<file path="src/rtl/prog_fetch_seq.sv">
// Fetch sequencer for the picoMIPS program ROM: owns the PC and presents one registered instruction
// over a valid/ready handshake. Optional retired-instruction counter behind PROG_FETCH_RETCOUNT_EN.
module prog_fetch_seq #(
    parameter int Psize      = 4,
    parameter int Isize      = 17,
    parameter int RESET_ADDR = 0
) (
    input  logic             clk,
    input  logic             nReset,
    input  logic             start,
    input  logic             halt_req,
    output logic [Psize-1:0] address,
    input  logic [Isize-1:0] I_mem,
    output logic [Isize-1:0] instr,
    output logic [Psize-1:0] instr_pc,
    output logic             instr_valid,
    input  logic             instr_ready,
    input  logic             branch_en,
    input  logic             branch_rel,
    input  logic [Psize-1:0] branch_off,
    output logic             busy
`ifdef PROG_FETCH_RETCOUNT_EN
    ,
    output logic [15:0]      ret_count
`endif
);

    typedef enum logic [1:0] {
        ST_IDLE  = 2'd0,
        ST_RUN   = 2'd1,
        ST_DRAIN = 2'd2,
        ST_HALT  = 2'd3
    } state_t;

    localparam logic [Psize-1:0] L_RESET_PC = RESET_ADDR[Psize-1:0];
    localparam logic [Psize-1:0] L_PC_ONE   = {{(Psize-1){1'b0}}, 1'b1};

    state_t           r_state;
    logic [Psize-1:0] r_pc;
    logic [Psize-1:0] r_instr_pc;
    logic [Isize-1:0] r_instr;
    logic             r_instr_valid;
    logic             r_busy;

    logic             w_consume;
    logic             w_redirect;
    logic [Psize-1:0] w_target;

    assign w_consume  = r_instr_valid & instr_ready;
    assign w_redirect = w_consume & branch_en;
    // Relative targets are based on the address of the word being consumed, not the run-ahead pc.
    assign w_target   = branch_rel ? (r_instr_pc + branch_off) : branch_off;

    always_ff @(posedge clk or negedge nReset) begin
        if (!nReset) begin
            r_state       <= ST_IDLE;
            r_pc          <= L_RESET_PC;
            r_instr       <= '0;
            r_instr_pc    <= '0;
            r_instr_valid <= 1'b0;
            r_busy        <= 1'b0;
        end else begin
            case (r_state)
                ST_IDLE: begin
                    if (start) begin
                        r_state <= ST_RUN;
                        r_pc    <= L_RESET_PC;
                        r_busy  <= 1'b1;
                    end
                end
                ST_RUN: begin
                    if (w_redirect) begin
                        r_pc          <= w_target;
                        r_instr_valid <= 1'b0;
                    end else if (!r_instr_valid || w_consume) begin
                        r_instr       <= I_mem;
                        r_instr_pc    <= r_pc;
                        r_instr_valid <= 1'b1;
                        r_pc          <= r_pc + L_PC_ONE;
                    end
                    if (halt_req) begin
                        r_state <= ST_DRAIN;
                    end
                end
                ST_DRAIN: begin
                    if (w_redirect) begin
                        r_pc <= w_target;
                    end
                    if (!r_instr_valid || w_consume) begin
                        r_instr_valid <= 1'b0;
                        r_state       <= ST_HALT;
                        r_busy        <= 1'b0;
                    end
                end
                ST_HALT: begin
                    // Resume from the held pc: the drained word was already consumed.
                    if (start) begin
                        r_state <= ST_RUN;
                        r_busy  <= 1'b1;
                    end
                end
                default: begin
                    r_state       <= ST_IDLE;
                    r_instr_valid <= 1'b0;
                    r_busy        <= 1'b0;
                end
            endcase
        end
    end

`ifdef PROG_FETCH_RETCOUNT_EN
    logic [15:0] r_ret_count;

    always_ff @(posedge clk or negedge nReset) begin
        if (!nReset) begin
            r_ret_count <= '0;
        end else if ((r_state == ST_IDLE) && start) begin
            r_ret_count <= '0;
        end else if (w_consume && (r_ret_count != 16'hFFFF)) begin
            r_ret_count <= r_ret_count + 16'd1;
        end
    end

    assign ret_count = r_ret_count;
`endif

    assign address     = r_pc;
    assign instr       = r_instr;
    assign instr_pc    = r_instr_pc;
    assign instr_valid = r_instr_valid;
    assign busy        = r_busy;

endmodule

</file>
<file path="config.mk">
export PLATFORM = ihp-sg13g2
export DESIGN_NAME = prog_fetch_seq
export DESIGN_NICKNAME = d
export VERILOG_FILES = /design/src/rtl/prog_fetch_seq.sv
export SDC_FILE = /design/constraint.sdc
export NUM_CORES = 1
export LEC_CHECK = 0
export BUFFER_PORTS_ARGS = -buffer_cell sg13g2_buf_4
export CORE_MARGIN = 20
export CORE_UTILIZATION = 55
export DETAILED_ROUTE_END_ITERATION = 12
export MAX_ROUTING_LAYER = Metal4
export PLACE_DENSITY = 0.9
export SLEW_MARGIN = 10
export SYNTH_ARGS = -nofsm -noshare
export SYNTH_HDL_FRONTEND = slang
export SYNTH_SLANG_ARGS = --single-unit
</file>
<file path="constraint.sdc">
create_clock -name clk -period 3.23 [get_ports clk]
set_clock_uncertainty 0.15 [all_clocks]
set_input_delay 0.646 -clock clk [delete_from_list [all_inputs] [get_ports clk]]
set_output_delay 0.646 -clock clk [all_outputs]
set_load 0.005 [all_outputs]
</file>
# == Word-level counts from Yosys, hierarchy flattened ==
# Cells that the tools add are included.
# op_classes
n_addsub,2
n_eq_ne,9
n_mux,16
bitwise_logic,3
reduce_logical,12
# op_table
op,n
$mux W4,5
$pmux W4 S3,1
$reduce_and A3 Y1,4
$ne A2 B2 Y1 const B,4
$mux W2,3
$pmux W2 S3,1
$add A4 B1 Y4 const B,1
$add A4 B4 Y4,1
$eq A2 B2 Y1 const B,2
$mux W1,4
$pmux W1 S2,2
$reduce_and A4 Y1,1
$reduce_bool A2 Y1,2
$ne A3 B3 Y1 const B,1
$reduce_bool A3 Y1,1
$and A1 B1 Y1,2
$eq A2 B1 Y1 const B,1
$logic_not A2 Y1,1
$ne A2 B1 Y1 const B,1
$reduce_or A2 Y1,1
$logic_not A1 Y1,1
$logic_or A1 B1 Y1,1
$not A1 Y1,1
# totals
regBits,29
in_bits,28
output_inout_bits,27

# == Logic depth before layout (Yosys ltp) ==
# Gate-level depths: netlist of the first run.
# depth
depth_word,5
depth_mapped,7

# == Worst setup path before layout of the first run ==
# OpenSTA, ideal clock, no wires.
# synth_timing
path_kind,in2reg
from,input port branch_off[0]
to,"register r_pc[2], in the netlist address[2]"
setup_time_ns,0.127
arrival_time_ns,1.151
setup_slack_ns,1.802
cell_stages,6
path_cell_list,nand3_1 -> a21oi_1 -> xnor2_1 -> nor2_1 -> xnor2_1 -> o21ai_1
# synth_between
elab_chain_cells,4
# synth_lines
item,line,rtl
start: declaration,20,"input logic [Psize-1:0] branch_off,"
$add A4 B4 Y4 (*),52,assign w_target = branch_rel ? (r_instr_pc + branch_off) : branch_off;
$mux W4 (*),52,
$mux W4 (on tied branches),"86, 72",
$pmux W4 S3 (*),63,case (r_state)
end signal: assignment,73,r_pc <= w_target;
end signal: assignment,79,r_pc <= r_pc + L_PC_ONE;
end signal: assignment,87,r_pc <= w_target;
end: declaration,39,logic [Psize-1:0] r_pc;
# Mark *: on every way between the ends. The rest lies on a longest branch, timed or not. The select of a mux whose other input is x is not followed.
# A chain may end at the register's enable or synchronous reset.

# == Worst setup path in the final report of the first run ==
# layout_timing
from,input port branch_en
to,"register r_instr[5], in the netlist instr[5]"
# layout_between
elab_chain_cells,3
# layout_lines
item,line,rtl
start: declaration,18,"input logic branch_en,"
$and A1 B1 Y1,50,assign w_redirect = w_consume & branch_en;
$not A1 Y1 (no line),-,
$reduce_and A3 Y1 (no line),-,
end signal: assignment,76,r_instr <= I_mem;
end: declaration,41,logic [Isize-1:0] r_instr;
# No other way between the ends.

==> results of run 1 <==
path summary, 6_finish.rpt:
check | end | cells past startpoint | slack, ps | from
max | instr[5] | 6 | 1640 | branch_en
min | busy | 2 | 170 | busy
min in group asynchronous | address[3] | 1 | 460 | nReset
max in group asynchronous | instr[2] | 4 | 1740 | nReset
min reg2reg | busy | 2 | 170 | busy
max reg2reg | instr[5] | 6 | 1640 | r_state[1]
metal layers:
layer / track usage, % / wire (um) / vias up
Metal5: - / 0 / -
Metal3: 9.956 / 2375 / 53
Metal1: - / - / 654
Metal4: 0.1975 / 288 / 0
Metal2: 18.64 / 3160 / 598
state kept, by name, indices dropped and copies added (netlist names):
| name | cells |
|---|---|
| instr_valid | 1 |
| instr_pc | 4 |
| r_state | 2 |
| busy | 1 |
| instr | 17 |
| address | 4 |
logic make-up (layout without fill, tap and decap cells):
| family | count (synthesis) | count (layout) |
|---|---|---|
| flip-flops | 29 | 29 |
| multiplexers | 22 | 22 |
| AO/OA/AOI/OAI | 29 | 29 |
| XOR/XNOR | 6 | 6 |
| buffers and inverters | 11 | 81 |
| AND/OR/NAND/NOR | 43 | 43 |
through the flow:
stage	hold slack [ps]	utilization [%]	std cells	worst slack (ps)
floorplan	135.0	-	140	1802
global placement	147.1	77.40	198	1480
detailed placement	161.1	77.40	198	1399
CTS	171.1	80.69	210	1626
global route	180.8	80.69	210	1513
finish	167.3	80.69	210	1636
worst max-delay path, stage by stage:
cell	delay, ps
buf_4	60
nand2b_1	90
a21oi_2	160
buf_1	190
buf_1	180
mux2_1	200
layout make-up:
type	count	area [um^2]	share of cell area [%]
clock inverter	3	16.33	0.4525
sequential	29	1421	39.37
multi-input combinational	100	1159	32.13
clock buffer	9	130.6	3.620
inverter	7	39.92	1.106
timing repair buffer	62	841.9	23.33
power by group through the flow:
stage	logic, mW	registers (mW)	clock network [mW]
5_1_grt	0.594	0.833	0.206
4_1_cts	0.556	0.815	0.192
6_report	0.551	0.814	0.187
2_1_floorplan	0.310	0.795	0
3_3_place_gp	0.528	0.812	0
3_5_place_dp	0.552	0.819	0
placed cells by master, fill, tap and decap left out, types with 6 or more instances in the layout:
| cell type | Yosys | final |
|---|---|---|
| nor2_1 | 11 | 11 |
| o21ai_1 | 12 | 12 |
| a22oi_1 | 7 | 7 |
| nand3_1 | 6 | 6 |
| buf_1 | 0 | 8 |
| inv_1 | 6 | 9 |
| mux2_1 | 22 | 22 |
| buf_4 | 2 | 63 |
| nand2_1 | 11 | 11 |
| dfrbpq_1 | 29 | 29 |
| a21oi_1 | 7 | 7 |
==> flow_summary.toml, run 1 <==
[synthesis]
ys_seq_elements = 29
avgSynthCellArea_um2 = 19.26
synth_most_common_cell = "dfrbpq_1"
yosys.area_share.simple_pct = 14.27
synth_top_cell_area_share_pct = 52.70
synth-compound-area-share_pct = 10.69
synthMuxAreaShare_pct = 14.81
synthTopCellsByArea = "dfrbpq_1 53%, mux2_1 15%, o21ai_1 4.0%"
ys_seq_area_share_pct = 52.70
ys_types = 27
yosysWarnings = 1
synth_nets = 168
synth_area_um2 = 2696
synth_ff_type = "dfrbpq_1"
netlist_instances = 140
synthXorXnorAreaFrac_pct = 3.230
synth_top_cell_by_area = "dfrbpq_1"
synth_common_cells = "29 x dfrbpq_1, 22 x mux2_1, 12 x o21ai_1, 11 x nand2_1, 11 x nor2_1"
synth_comb_area_leader = "multiplexers"

[run]
maxCapViolations = 0

[placement]
place_area_um2 = 3462
dp_hpwl_um = 4853
io_buffers = 54
routabilityCongestion = 0.6456

[clocking]
cts.path.max_buffers = 2
ctsHoldBuffers = 0
cts.clk_slew.worst_paths_ps = 40
cts_setup_buffers = 0
clock-root-buffer = "buf_4"
clk_latency_ps = 210
numCtsBuffers = 9
cts_tree = "done"
cts_resized = 0
h-tree-depth = 3
cts_sinks = 29

[drt]
routed_via_density = 6.214
wl_per_cell_um = 27.73
firstDrtPassIters = 4
num_vias = 1305
drc = 0
drtIter0Drc = 53
ant_nets = 0
drt-total-wl_um = 5823

[pwr]
peakVddDrop_mv = 5.777
p_comb_share_pct = 35.5
pwr-share-seq_pct = 52.4
power.total_mw = 1.552
sw_frac_of_total_pct = 25.55
p_leak_nw = 87.01
p_sw_mw = 0.3967
clkPwrFrac_pct = 12.1
p_per_area_nw_per_um2 = 430.1
internal_power_mw = 1.155

[sta]
slew_headroom_pct = 85.61
finalSetupTns_ps = 0
drv_fanout = 0
fin_crit_ps = 1594
rsz0062_at_grt = "false"
tightest_slew_ps = 360.9
setup_viol = 0
finalMaxSlewViolations = 0
clock.fmax_mhz = 627.2
finalHoldViolCount = 0
finalCritPeriodShare_pct = 49.36

[setup_path]
start_kind = "input pin"
crit_arrival_ps = 1540
endpoint_kind = "flip-flop"
critical_path_peak_fanout = 6
worstSetupPathType = "input pin to flip-flop"
critPathRequiredTime_ps = 3170

[layout]
drive_gt1_share_pct = 32.86
fillCellCount = 164
syn_to_final_growth_pct = 33.85
fin_nets = 237
insertedDiodeCount = 0
stdcell_area_um2 = 3609

[grt]
grt-ovfl-total = 0
antenna_found_initial = 0
first_global_vias = 1284
grt_usage_pct = 9.634
grt_pass1_wl_um = 9007
grt_max_degree = 9

[worst_hold_path]
hold_path.class = "flip-flop to flip-flop"

[floorplan]
die_area_um2 = 12100
die_height_um = 110.0
die_w_um = 110.0
rows = 17
ios = 55
coreArea_um2 = 4473
taps = 0
start_util_pct = 60.28

[status]
status = "finished, final reports clean"
No activity file was read; power rests on OpenSTA's default activity.
==> run 2, diff against run 1 <==
Settings changed: CORE_UTILIZATION 55 to 51, PLACE_DENSITY 0.9 to 0.84.
Clock period 3.23 ns to 1.5 ns, I/O delays scaled along.
==> flow_summary.toml, run 2 (same netlist as run 1, synthesis figures left out) <==
[clocking]
cts.clk_slew.worst_paths_ps = 40
clock-root-buffer = "buf_4"
cts.path.max_buffers = 2
cts_tree = "done"
h-tree-depth = 3
cts_resized = 0
clk_latency_ps = 210
cts_sinks = 29
ctsHoldBuffers = 0
cts_setup_buffers = 0
numCtsBuffers = 9

[drt]
firstDrtPassIters = 4
drtIter0Drc = 69
drt-total-wl_um = 5686
routed_via_density = 5.891
drc = 0
wl_per_cell_um = 26.95
ant_nets = 0
num_vias = 1243

[grt]
grt_busiest_layer = "Metal2"
grt_usage_pct = 9.022
antenna_found_initial = 0
grt-ovfl-total = 0
grtUsagemetal2_pct = 18.39
grt_max_degree = 9
grt_util_metal4_pct = 0
first_global_vias = 1247
metal3_usage_pct = 8.764
grt_pass1_wl_um = 8704

[layout]
syn_to_final_growth_pct = 34.79
largest_reg_flops = 17
layout.area.seq_um2 = 1421
fin_nets = 238
insertedDiodeCount = 0
multi_input_area_um2 = 1159
layout_commonest_cell = "buf_4"
layout_common_cells = "63 x buf_4, 29 x dfrbpq_1, 22 x mux2_1, 12 x o21ai_1"
drive_gt1_share_pct = 33.65
fillCellCount = 212

[status]
status = "finished, final reports clean"

[placement]
dp_hpwl_um = 4673
io_buffers = 54
place_ws_ps = 193.2
routabilityCongestion = 0.6083

[worst_hold_path]
hold_path.class = "input pin to flip-flop"

[setup_path]
worst-path-buf-inv = 0
critPathRequiredTime_ps = 1450
critical_path_peak_fanout = 8
worstSetupPathType = "flip-flop to flip-flop"
worstPathCellList = "nand2b_2, o21ai_1, a22oi_1, o21ai_1, a22oi_1, o21ai_1"
slowest_stage = "a22oi_1"
crit_path_max_incr_delay_ps = 270
start_kind = "flip-flop"
crit_top_cell = "o21ai_1"
endpoint_kind = "flip-flop"
cp_top_family = "compound AO/OA/AOI/OAI gates"
crit_arrival_ps = 1270

[sta]
tightest_slew_ps = 319.4
slew_headroom_pct = 87.26
drv_fanout = 0
finalSetupTns_ps = 0
fin_crit_ps = 1324
setup_ws_ps = 176.4
clock.fmax_mhz = 755.5
hold_slack_ps = 121.5
finalCritPeriodShare_pct = 88.24
rsz0062_at_grt = "false"
finalMaxSlewViolations = 0
setup_viol = 0
finalHoldViolCount = 0

[floorplan]
rows = 18
die_area_um2 = 12700
die_height_um = 112.7
die_w_um = 112.7
taps = 0
coreArea_um2 = 4932
start_util_pct = 54.67
ios = 55

[pwr]
p_leak_nw = 112.0
p_per_area_nw_per_um2 = 921.7
peakVddDrop_mv = 7.612

[run]
maxCapViolations = 0
-- run 2: area by class of cell --
type                    instances  area share (%)
multi-input cells             100           31.90
repair buffers                 63           23.86
inverters                       7           1.098
clock buffers                   9           3.595
flip-flops and latches         29           39.09
clock inverters                 3          0.4493
-- run 2: worst paths after layout --
check	from	to	slack, ps	depth (start not counted)
max	r_state[1]	address[2]	180	6
min	I_mem[5]	instr[5]	120	2
max reg2reg	r_state[1]	address[2]	180	6
min reg2reg	instr[8]	instr[8]	170	1
max in group asynchronous	nReset	instr[3]	780	2
min in group asynchronous	nReset	address[2]	140	1
-- run 2: layer usage --
metal | vias up | wire length, um
Metal5 | - | 0
Metal4 | 0 | 126
Metal3 | 29 | 2238
Metal2 | 554 | 3321
Metal1 | 660 | -
-- run 2: stage by stage --
stage	power (mW)	area, um^2	util [%]	instances
floorplan	2.380	2696	-	140
global placement	2.911	3487	70.71	199
detailed placement	2.967	3487	70.71	199
CTS	3.381	3634	73.69	211
global route	3.532	3634	73.69	211
finish	3.350	3634	73.69	211
-- run 2: power by group --
group,internal [mW],switching [mW]
clock,0.225,0.182
combinational,0.737,0.457
sequential,1.55,0.203
total,2.51,0.842
